### src/rtl/count_pkg.sv
// Shared types for the count-stream decoder: FSM state encoding, step classes
// and the default counter range.
package count_pkg;

  localparam int COUNT_WIDTH = 3;
  localparam int MAX_COUNT   = (1 << COUNT_WIDTH) - 1;

  typedef logic [2:0] state_t;

  localparam state_t ST_IDLE       = 3'd0;
  localparam state_t ST_ACQUIRE    = 3'd1;
  localparam state_t ST_TRACK_UP   = 3'd2;
  localparam state_t ST_TRACK_DOWN = 3'd3;
  localparam state_t ST_FAULT      = 3'd4;

  typedef enum logic [1:0] {
    STEP_UP,
    STEP_DOWN,
    STEP_HOLD,
    STEP_ILLEGAL
  } step_t;

endpackage

### src/rtl/count_step_classify.sv
// Combinational step classifier: modular difference between two successive
// counter samples, plus detection of a legal step across the max<->0 boundary.
module count_step_classify
  import count_pkg::*;
#(
  parameter int WIDTH = COUNT_WIDTH
) (
  input  logic [WIDTH-1:0] prev,
  input  logic [WIDTH-1:0] cur,
  output step_t            step,
  output logic             wrap
);

  logic [WIDTH-1:0] delta;

  always_comb begin
    delta = cur - prev;
    step  = STEP_ILLEGAL;
    wrap  = 1'b0;
    if (delta == WIDTH'(1)) begin
      step = STEP_UP;
      wrap = (prev == {WIDTH{1'b1}});
    end else if (delta == {WIDTH{1'b1}}) begin
      step = STEP_DOWN;
      wrap = (prev == {WIDTH{1'b0}});
    end else if (delta == {WIDTH{1'b0}}) begin
      step = STEP_HOLD;
    end
  end

endmodule

### src/rtl/count_stream_decoder.sv
// Monitors a modulo-2^WIDTH count stream: locks onto its direction, flags
// wraps, reversals and illegal jumps, and faults after repeated bad steps.
module count_stream_decoder
  import count_pkg::*;
#(
  parameter int WIDTH     = COUNT_WIDTH,
  parameter int ERR_LIMIT = 3
) (
  input  logic             clk,
  input  logic             reset,
  input  logic             sample_en,
  input  logic [WIDTH-1:0] count_in,
  input  logic             clear,
  output logic             dir_up,
  output logic             locked,
  output logic             wrap_pulse,
  output logic             reverse_pulse,
  output logic             err_pulse,
  output logic             fault,
  output logic [WIDTH-1:0] prev_count
);

  localparam logic [3:0] ERR_LIM = 4'(ERR_LIMIT);

  state_t           state, state_nxt;
  logic [3:0]       err_cnt, err_nxt, err_inc;
  logic             dir_nxt, wrap_nxt, rev_nxt, errp_nxt;
  logic [WIDTH-1:0] prev_nxt;
  step_t            step;
  logic             step_wrap;

  count_step_classify #(.WIDTH(WIDTH)) u_classify (
    .prev (prev_count),
    .cur  (count_in),
    .step (step),
    .wrap (step_wrap)
  );

  assign err_inc = err_cnt + 4'd1;

  always_comb begin
    state_nxt = state;
    err_nxt   = err_cnt;
    dir_nxt   = dir_up;
    prev_nxt  = prev_count;
    wrap_nxt  = 1'b0;
    rev_nxt   = 1'b0;
    errp_nxt  = 1'b0;
    if (clear) begin
      state_nxt = ST_IDLE;
      err_nxt   = 4'd0;
    end else if (sample_en && state != ST_FAULT) begin
      prev_nxt = count_in;
      case (state)
        ST_IDLE: state_nxt = ST_ACQUIRE;
        ST_ACQUIRE: begin
          // err_cnt only counts while tracking; acquisition errors just pulse
          case (step)
            STEP_UP:      begin state_nxt = ST_TRACK_UP;   dir_nxt = 1'b1; wrap_nxt = step_wrap; end
            STEP_DOWN:    begin state_nxt = ST_TRACK_DOWN; dir_nxt = 1'b0; wrap_nxt = step_wrap; end
            STEP_ILLEGAL: errp_nxt = 1'b1;
            default:      ;
          endcase
        end
        ST_TRACK_UP, ST_TRACK_DOWN: begin
          case (step)
            STEP_UP: begin
              err_nxt   = 4'd0;
              wrap_nxt  = step_wrap;
              rev_nxt   = (state == ST_TRACK_DOWN);
              state_nxt = ST_TRACK_UP;
              dir_nxt   = 1'b1;
            end
            STEP_DOWN: begin
              err_nxt   = 4'd0;
              wrap_nxt  = step_wrap;
              rev_nxt   = (state == ST_TRACK_UP);
              state_nxt = ST_TRACK_DOWN;
              dir_nxt   = 1'b0;
            end
            STEP_ILLEGAL: begin
              errp_nxt = 1'b1;
              err_nxt  = err_inc;
              if (err_inc == ERR_LIM) state_nxt = ST_FAULT;
            end
            default: ;
          endcase
        end
        default: state_nxt = ST_IDLE;
      endcase
    end
  end

  // Registered outputs: flags describe the sample seen on the previous edge
  always_ff @(posedge clk) begin
    if (reset) begin
      state         <= ST_IDLE;
      err_cnt       <= 4'd0;
      dir_up        <= 1'b0;
      locked        <= 1'b0;
      wrap_pulse    <= 1'b0;
      reverse_pulse <= 1'b0;
      err_pulse     <= 1'b0;
      fault         <= 1'b0;
      prev_count    <= '0;
    end else begin
      state         <= state_nxt;
      err_cnt       <= err_nxt;
      dir_up        <= dir_nxt;
      locked        <= (state_nxt == ST_TRACK_UP) || (state_nxt == ST_TRACK_DOWN);
      wrap_pulse    <= wrap_nxt;
      reverse_pulse <= rev_nxt;
      err_pulse     <= errp_nxt;
      fault         <= (state_nxt == ST_FAULT);
      prev_count    <= prev_nxt;
    end
  end

endmodule

### config.mk
export PLATFORM = asap7
export DESIGN_NAME = count_stream_decoder
export DESIGN_NICKNAME = d
export VERILOG_FILES = /design/src/rtl/count_pkg.sv /design/src/rtl/count_step_classify.sv /design/src/rtl/count_stream_decoder.sv
export SDC_FILE = /design/constraint.sdc
export NUM_CORES = 1
export LEC_CHECK = 0
export BUFFER_PORTS_ARGS = -buffer_cell BUFx4_ASAP7_75t_R
export CAP_MARGIN = 20
export CORE_UTILIZATION = 31
export CORNER = BC
export DETAILED_ROUTE_END_ITERATION = 8
export GPL_TIMING_DRIVEN = 1
export SKIP_CTS_REPAIR_TIMING = 1
export SLEW_MARGIN = 20
export SYNTH_ARGS = -nofsm -noshare
export SYNTH_HDL_FRONTEND = slang
export SYNTH_SLANG_ARGS = --single-unit
### constraint.sdc
# times in ps, capacitances in fF
create_clock -name clk -period 549 [get_ports clk]
set_input_delay 109.8 -clock clk [delete_from_list [all_inputs] [get_ports clk]]
set_output_delay 109.8 -clock clk [all_outputs]
set_load 5 [all_outputs]
==> run metrics, run 1 <==
status finished, final reports clean; final core occ 0.388; CP Class in2reg; Fin Setup TNS 0 ps; Core Region 42.7 µm²; Inst Count DP 166; CP Max Fanout 5; Slew @ Worst Pin 96.1 ps; Sw Pwr 28.2 µW; Max Fclk 3230 MHz; CTS Buf Count 3; R2R setup slack 272 ps; Sw Share 0.297; Tmin final 310 ps; slowest stage cell, crit path FAx1; DR pass1 iterations 2; Ant. Diodes 0; Root Buffer BUFx2; pre-CTS setup slack 200 ps; share of cells above drive strength 1 0.426; min-delay worst type reg2reg; grt M2 use 0.0789; Layout fillers 222; worst setup margin 239 ps; synthesized area 13.7 µm²; area of the multi-input gates 7.89 µm²; Clk pin slew, worst setup/hold paths 21 ps; die area 74.6 µm²; width of the die 8.64 µm; maximum vdd drop 0.000874 V; total routed wirelength 219 µm; CTS tree built; Hold Fails Final Rpt 0; CP Capture Type register; Avg Cell Area, Syn 0.128 µm²; Register Area 4.67 µm²; leakage power 0.0102 µW; io pins 16; M3 Track Usage GR 0.0738; DR vias 901; largest net degree at the start of global routing 10; Crit path required time 573 ps; fin crit share 0.564; syn_nets 115; crit-path cells BUFx4 > OR2x2 > FAx1 > INVx1 > OR3x2 > OR4x2 > OAI21x1 > AND4x1; Yosys reg bits 16; M4 Use GR 0.0147; Max H-tree Level 1; placed instance area 16.2 µm²; P&R area growth vs syn 21.2%; post-route design area 16.6 µm²; DIE HEIGHT 8.64 µm; final setup skew 2.40 ps; Nets 131; hpwl dp 179 µm; Setup violations, final 0; WL/cell 1.29 µm; synthesized instance count 107; 1st-iter DRT viols 23; I/O Buffers 15; clk sinks 16; post-synthesis sequential area ratio 0.342; internal power 66.7 µW; final std cells w/o fill 170; via-per-instance ratio 5.30; vias in the first global route 873; first-pass GRT wire length 365 µm; worst-case clock buffer depth 2; worst skew pair latency 33 ps; Distinct cells, synth 29; Combinational Power Share 0.231; P per Cell Area 5730 nW/µm²; GRT Overall Usage 0.0378; sequential share of power 0.489; Critical Path AT 334 ps; crit path launch type input port; slowest cell delay on critical path 73 ps; Max-Slew Margin vs Limit 0.700; gr ovfl total 0; Initial Utilization 0.320; Slew Viols, Final 0; max-cap violation count 0; clock group share of total power 0.280; Routed Antenna Nets 0; Top Usage Layer GRT M2; post-route DRC violation count 0; GP Congestion 0.485; YS warnings 1; std cell rows 24; RSZ-0062 raised after global routing no
-- per-stage QoR --
| step | total power [µW] | hold slack (ps) |
|---|---|---|
| 6_report | 94.9 | 52.5 |
| 5_1_grt | 97.6 | 53.7 |
| 4_1_cts | 95.8 | 52.8 |
| 3_5_place_dp | 70.2 | 51.9 |
| 3_3_place_gp | 70.0 | 51.7 |
| 2_1_floorplan | 66.8 | 56.6 |
-- cells by family (layout without fill, tap and decap cells) --
group,after synthesis,after routing,synth area share
xor gates and xnor gates,8,8,0.0961
adders and majority gates,1,1,0.0149
and+or+nand+nor,42,42,0.295
AOI/OAI and AO/OA,19,19,0.172
DFF,16,16,0.342
buffers and inverters,21,36,0.0811
-- cells in the mapped netlist --
library cell,instances,share of area
INVx1,17,0.054
DFFHQNx1,16,0.34
NAND2x1,8,0.051
NOR2x1,8,0.051
AND2x2,7,0.045
OA211x2,5,0.043
OA21x2,5,0.037
XOR2x2,4,0.047
AND4x1,3,0.022
AO21x1,3,0.019
BUFx2,3,0.016
OR2x2,3,0.019
AND3x1,2,0.013
AND5x1,2,0.017
AO31x2,2,0.034
NOR3x1,2,0.023
OAI21x1,2,0.017
OR3x1,2,0.013
XNOR2x1,2,0.026
XNOR2x2,2,0.023
AND3x2,1,0.0075
AO221x1,1,0.011
BUFx6f,1,0.011
FAx1,1,0.015
OA22x2,1,0.011
OR2x4,1,0.0085
OR3x2,1,0.0075
OR4x1,1,0.0075
OR4x2,1,0.0085
-- critical path: cells and delay by family --
kind,cells,cell delay [ps]
and+or+nand+nor,4,109
adders and majority gates,1,73
buffers and inverters,2,35
AOI/OAI and AO/OA,1,6
-- power by group through the flow --
stage | clock, µW | sequential [µW] | combinational, µW
after CTS | 27.4 | 46.4 | 22.1
after global routing | 28.2 | 46.5 | 22.9
after detailed placement | 0 | 48.2 | 22.0
after global placement | 0 | 48.2 | 21.9
final | 26.6 | 46.4 | 21.9
after floorplan | 0 | 47.6 | 19.1
-- final cells by class --
class / count / area share
Multi-Input combinational cell: 70 / 0.476
Sequential cell: 16 / 0.282
Timing Repair Buffer: 15 / 0.0924
Tap cell: 48 / 0.0845
Inverter: 17 / 0.0449
Clock buffer: 4 / 0.0202
-- sequential cells by signal, summed over array words and instances, names as in the netlist --
name / count
err_cnt: 4
locked: 1
dir_up: 1
wrap_pulse: 1
reverse_pulse: 1
err_pulse: 1
fault: 1
prev_count: 3
state: 3
-- per-layer routing --
metal  vias up  routed length [µm]
M1         377                   -
M2         472                  94
M3          41                 101
M4          11                  12
M5           0                   9
M6           0                   0
M7           -                   0
-- path summary, 6_finish.rpt --
check                                   start         end  cells past startpoint
worst max-delay path              count_in[0]  wrap_pulse                      8
worst min-delay path                   dir_up      dir_up                      2
worst max register to register  prev_count[0]  wrap_pulse                      7
worst min register to register         dir_up      dir_up                      2
-- layout by cell type, fill, tap and decap left out, types with 3 or more instances in the layout --
cell	Yosys	layout
AND2x2	7	7
AND4x1	3	3
AO21x1	3	3
BUFx2	3	3
BUFx4	0	15
DFFHQNx1	16	16
INVx1	17	17
NAND2x1	8	8
NOR2x1	8	8
OA211x2	5	5
OA21x2	5	5
OR2x2	3	3
XOR2x2	4	4
Note: power is estimated with default switching activity, not from simulation.
==> inputs of run 2 (changes only) <==
ABC_AREA = 1   (was default)
clock period = 300 ps   (was 549 ps; I/O delays follow)
==> run 2 against run 1 <==
  * Area after synthesis increased by 12%
  * Sequential share of layout area decreased by 2.9 points
  * Sequential power increased by 82%
  * Die area increased by 9.2%
  * Global-route usage increased by 0.39 points
  * Critical path type is now reg2reg
==> run metrics, run 2 <==
std cell rows 25; Hold Fails Final Rpt 0; worst path buffer plus inverter count 2; 1st-iter DRT viols 11; via-per-instance ratio 5.10; WL/cell 1.23 µm; vias in the first global route 1020; top post-synthesis cells by area DFFHQNx1 (30%), NAND2x1 (12%), INVx1 (8.0%), NOR2x1 (8.0%), AOI21x1 (6.9%); Fin Setup TNS 0 ps; gr ovfl total 0; maximum vdd drop 0.00144 V; P per Cell Area 9310 nW/µm²; post-route design area 18.5 µm²; CTS tree built; sequential share of power 0.491; CP Class reg2reg; crit-path cells INVx1 > NAND2x1 > FAx1 > INVx1 > NAND2x1 > AOI21x1 > AOI21x1 > NOR2x1 > AOI21x1 > NAND2x1 > NOR2x1; crit path launch type register; Initial Utilization 0.326; total routed wirelength 248 µm; final setup skew 1.91 ps; width of the die 9.03 µm; commonest non-fill, non-tap cell in the layout INVx1; Routed Antenna Nets 0; slowest cell delay on critical path 57 ps; Slew Viols, Final 0; Crit path required time 325 ps; Distinct cells, synth 24; Core Region 47.0 µm²; Critical Path AT 285 ps; worst setup margin 40.0 ps; most frequent cells in the layout INVx1 (28), NAND2x1 (21), DFFHQNx1 (16); RSZ-0062 raised after global routing no; Tmin final 260 ps; final core occ 0.393; DIE HEIGHT 9.03 µm; Clk pin slew, worst setup/hold paths 19 ps; worst skew pair latency 32 ps; main combinational cell family by area after synthesis simple AND/OR/NAND/NOR gates; number of cells on the critical path 11; Avg Cell Area, Syn 0.115 µm²; placed instance area 18.2 µm²; commonest cells in the netlist INVx1 (28), NAND2x1 (21), DFFHQNx1 (16); Setup violations, final 0; clk sinks 16; fin crit share 0.867; GRT Overall Usage 0.0417; Compound-Gate Fraction of Synth Area 0.176; count leader, synth INVx1; area leader, netlist DFFHQNx1; internal power 116 µW; Sw Pwr 56.2 µW; die area 81.5 µm²; Max-Slew Margin vs Limit 0.763; post-synthesis sequential area ratio 0.305; share of cells above drive strength 1 0.265; Top delay family on crit path simple AND/OR/NAND/NOR gates; worst r2r src prev_count[0]; CP Max Fanout 5; YS warnings 1; Largest register FFs 4; critical path startpoint prev_count[0]; Max Fclk 3850 MHz; leakage power 0.0112 µW; clock group share of total power 0.223; min-delay worst type reg2reg; GP Congestion 0.483; worst hold start prev_count[0]; largest net degree at the start of global routing 9; Main synth FF type DFFHQNx1; DR vias 1025; post-route DRC violation count 0; status finished, final reports clean; Nets 161; xor/xnor share of the synthesized area 0.0857; Combinational Power Share 0.286; I/O Buffers 15; Root Buffer BUFx2; CTS Buf Count 3; P&R area growth vs syn 20.6%; hold path depth 1; slowest stage cell, crit path FAx1; Max H-tree Level 1; Slew @ Worst Pin 75.8 ps; syn_nets 141; max-cap violation count 0; Sw Share 0.327; hpwl dp 215 µm; Yosys reg bits 16; synthesized instance count 133; total power 172 µW; Ant. Diodes 0; Simple-Gate Fraction of Synth Area 0.327; DR pass1 iterations 3; CP Capture Type register; worst-case clock buffer depth 2; pre-CTS setup slack 9.30 ps; io pins 16; Synth async-reset ratio 0; worst-case reg-to-reg path depth 11; Top reg by flops err_cnt; first-pass GRT wire length 421 µm; Largest regs err_cnt (4), prev_count (3), state (3); synthesized area 15.3 µm²; post-synth top area share 0.305; Adder-Cell Fraction of Synth Area 0.0133
run 2: cell types whose count changed after synthesis, sizes merged, moves of 3 or more:
cell,delta
NAND2,+13
BUF,-3
INV,+12
OR2,-4
NOR2,+6
AOI21,+9
run 2: per-layer routing:
metal / wire length, µm / GRT usage
M6: 0 / 0
M7: 0 / 0
M4: 13 / 0.0130
M3: 124 / 0.0867
M5: 11 / 0.0218
M2: 98 / 0.0812
run 2: path summary, 6_finish.rpt:
check,to,slack [ps]
setup / recovery,fault,40
hold / removal,wrap_pulse,48
setup reg to reg,fault,40
hold reg to reg,wrap_pulse,48
run 2: cell families after synthesis:
group | after synthesis
and+or+nand+nor | 54
adders and majority gates | 1
buffers and inverters | 30
xor gates and xnor gates | 8
AOI/OAI and AO/OA | 24
DFF | 16
run 2: cell type report:
| cell class | count | area, µm² |
|---|---|---|
| inverters | 29 | 1.28 |
| clock buffers | 3 | 0.219 |
| fillers | 250 | 28.6 |
| flip-flops and latches | 16 | 4.67 |
| multi-input cells | 87 | 9.21 |
| well taps | 50 | 1.46 |
| repair buffers | 16 | 1.62 |
run 2: metrics by stage:
| step | std cells | hold WS (ps) |
|---|---|---|
| 2_1_floorplan | 133 | 45.3 |
| 5_1_grt | 201 | 49.6 |
| 3_5_place_dp | 198 | 47.9 |
| 4_1_cts | 201 | 48.1 |
| 6_report | 201 | 47.7 |
| 3_3_place_gp | 198 | 48.1 |
run 2: worst reg2reg max path, stage by stage, from the launching register on:
cell and delay (ps):
DFFHQNx1 45, INVx1 17, NAND2x1 14, FAx1 57
INVx1 17, NAND2x1 15, AOI21x1 14, AOI21x1 20
NOR2x1 17, AOI21x1 20, NAND2x1 10, NOR2x1 8
run 2: power groups by stage:
| stage | combinational [µW] | sequential [µW] | clock, µW |
|---|---|---|---|
| detailed placement | 49.2 | 87.5 | 0 |
| finish | 49.2 | 84.4 | 38.2 |
| CTS | 49.4 | 84.3 | 39.5 |
| global placement | 48.9 | 87.6 | 0 |
| floorplan | 40.4 | 86.6 | 0 |
| global route | 51.2 | 84.5 | 42.5 |
==> inputs of run 3 (changes only) <==
ABC_AREA = 0   (was 1)
SYNTH_HIERARCHICAL = 1   (was default)
SYNTH_MINIMUM_KEEP_SIZE = 0   (was default)
clock period = 280 ps   (was 300 ps; I/O delays follow)
==> run 3 against run 2 <==
  * Sequential power up 5.2%
  * Critical path type unchanged
  * Largest cell class unchanged
  * Setup slack worse by 28 ps
  * Largest power group unchanged
  * Synthesized cell count down 14%
==> run metrics, run 3 <==
Layout fillers 215; largest net degree at the start of global routing 10; gr ovfl total 0; most frequent cells in the layout INVx1 (19), DFFHQNx1 (16), BUFx4 (15); via-per-instance ratio 5.60; worst skew pair latency 33 ps; CP Capture Type register; Min-Delay Endpoint dir_up; sequential share of power 0.412; area leader, netlist DFFHQNx1; io pins 16; Ant. Diodes 0; std cell rows 24; Tmin final 268 ps; final std cells w/o fill 193; final core occ 0.428; DR vias 1081; GRT Overall Usage 0.0464; Nets 154; share of cells above drive strength 1 0.483; first-pass GRT wire length 459 µm; area of the multi-input gates 8.19 µm²; P&R area growth vs syn 30.9%; count leader, synth INVx1; P per Cell Area 11600 nW/µm²; Register Area 4.67 µm²; Critical Path AT 294 ps; I/O Buffers 15; fin crit share 0.957; worst hold start dir_up; internal power 149 µW; post-route DRC violation count 0; Inst Count DP 187; Sw Pwr 66.5 µW; Slew Viols, Final 0; Largest register FFs 4; hold path depth 2; maximum vdd drop 0.00201 V; R2R setup slack 12 ps; final setup skew 2.07 ps; Max Fclk 3730 MHz; die area 76.9 µm²; WL/cell 1.41 µm; Main synth FF type DFFHQNx1; Core Region 43.4 µm²; CP Class reg2reg; total routed wirelength 272 µm; YS warnings 33; worst r2r src prev_count[0]; RSZ-0062 raised after global routing no; worst-case reg-to-reg path depth 11; vias in the first global route 1073; synthesized instance count 114; synthesized area 14.2 µm²; Clk pin slew, worst setup/hold paths 23 ps; Top reg by flops err_cnt; syn_nets 122; width of the die 8.77 µm; min-delay worst type reg2reg; Setup violations, final 0; CTS Buf Count 3; hpwl dp 220 µm; Root Buffer BUFx2; CTS tree built; Sw Share 0.308; Largest regs err_cnt (4), prev_count (3), state (3); commonest cells in the netlist INVx1 (22), DFFHQNx1 (16), NOR2x1 (7), OR2x2 (7); Initial Utilization 0.327; Distinct cells, synth 32; clock group share of total power 0.248; clk sinks 16; post-synth top area share 0.329; Worst R2R End fault; Max-Slew Margin vs Limit 0.855; 1st-iter DRT viols 8; max-cap violation count 0; leakage power 0.0121 µW; worst-case clock buffer depth 2; crit path launch type register; Yosys reg bits 16; status finished, final reports clean; DIE HEIGHT 8.77 µm; Hold Fails Final Rpt 0; GP Congestion 0.489; commonest non-fill, non-tap cell in the layout INVx1; Routed Antenna Nets 0; Slew @ Worst Pin 46.3 ps; Max H-tree Level 1; Combinational Power Share 0.340; Avg Cell Area, Syn 0.125 µm²; post-synthesis sequential area ratio 0.329; Synth async-reset ratio 0; CP Max Fanout 3; DR pass1 iterations 2; top post-synthesis cells by area DFFHQNx1 (33%), INVx1 (6.8%), NOR2x1 (4.3%), OA21x2 (4.3%), OR2x2 (4.3%); Crit path required time 306 ps
==> run 3: cell types whose count changed in the layout (fill, tap and decap cells not counted), moves of 3 or more <==
cell / previous run / this run
XOR2x2: 4 / 0
OR2x2: 0 / 7
AND5x1: 0 / 3
BUFx3: 1 / 14
NOR2x1: 14 / 7
OAI21x1: 4 / 0
NAND2x1: 21 / 5
OA21x2: 3 / 6
AND2x2: 7 / 3
AOI21x1: 9 / 2
INVx1: 28 / 19
==> run 3: cell type report <==
cell class | count | area share
multi-input cells | 73 | 0.441
well taps | 48 | 0.0753
flip-flops and latches | 16 | 0.251
clock buffers | 4 | 0.0180
inverters | 22 | 0.0588
repair buffers | 30 | 0.156
==> run 3: worst max-delay path by stage <==
stage | slack (ps) | startpoint | depth (start not counted) | endpoint
final | 12 | prev_count[0] | 11 | fault
after global routing | 6 | prev_count[0] | 11 | fault
after CTS | -13 | prev_count[0] | 10 | fault
after detailed placement | -51 | count_in[0] | 11 | fault
after global placement | -46 | count_in[0] | 11 | fault
after floorplan | -21 | count_in[0] | 10 | fault
==> run 3: critical path, cell delays in order, from the launching register on <==
cell and delay [ps]:
DFFHQNx1 40, INVx2 11, NAND2x2 9, FAx1 21, XNOR2x1 24, XOR2x1 23
OR2x2 19, AO21x2 19, AND2x4 16, AND4x1 25, OA211x2 26, AND4x2 26
==> run 3: metal layers <==
metal / global-route usage / wire [µm]
M7: 0 / 0
M2: 0.101 / 109
M5: 0.0129 / 8
M6: 0 / 0
M3: 0.0969 / 138
M4: 0.0129 / 15
==> run 3: metrics by stage <==
stage	TNS (ps)	area (µm²)	setup slack (ps)	total power [µW]	hold slack (ps)
global placement	-418	18.1	-46.5	162	44.9
finish	0	18.6	12.1	216	45.8
CTS	-44.2	18.4	-13.1	213	45.7
detailed placement	-469	18.1	-50.9	163	44.9
floorplan	-39.2	14.4	-21.1	142	43.6
global route	0	18.6	5.95	221	47.0
==> run 3: power by group through the flow <==
stage               clock network [µW]  logic, µW  registers, µW
detailed placement                   0       70.5           92.3
floorplan                            0       49.6           92.1
global route                      56.5       75.6           88.9
CTS                               53.8       70.8           88.8
finish                            53.5       73.3           88.8
global placement                     0       70.0           92.3
==> run 3: cells by family (layout without fill, tap and decap cells) <==
kind of cell	Yosys count	after routing	share of synthesized area
simple gates	45	45	0.317
buf+inv	25	56	0.0986
compound gates	24	24	0.205
flops	16	16	0.329
xor+xnor	3	3	0.0359
fa+ha+maj	1	1	0.0144
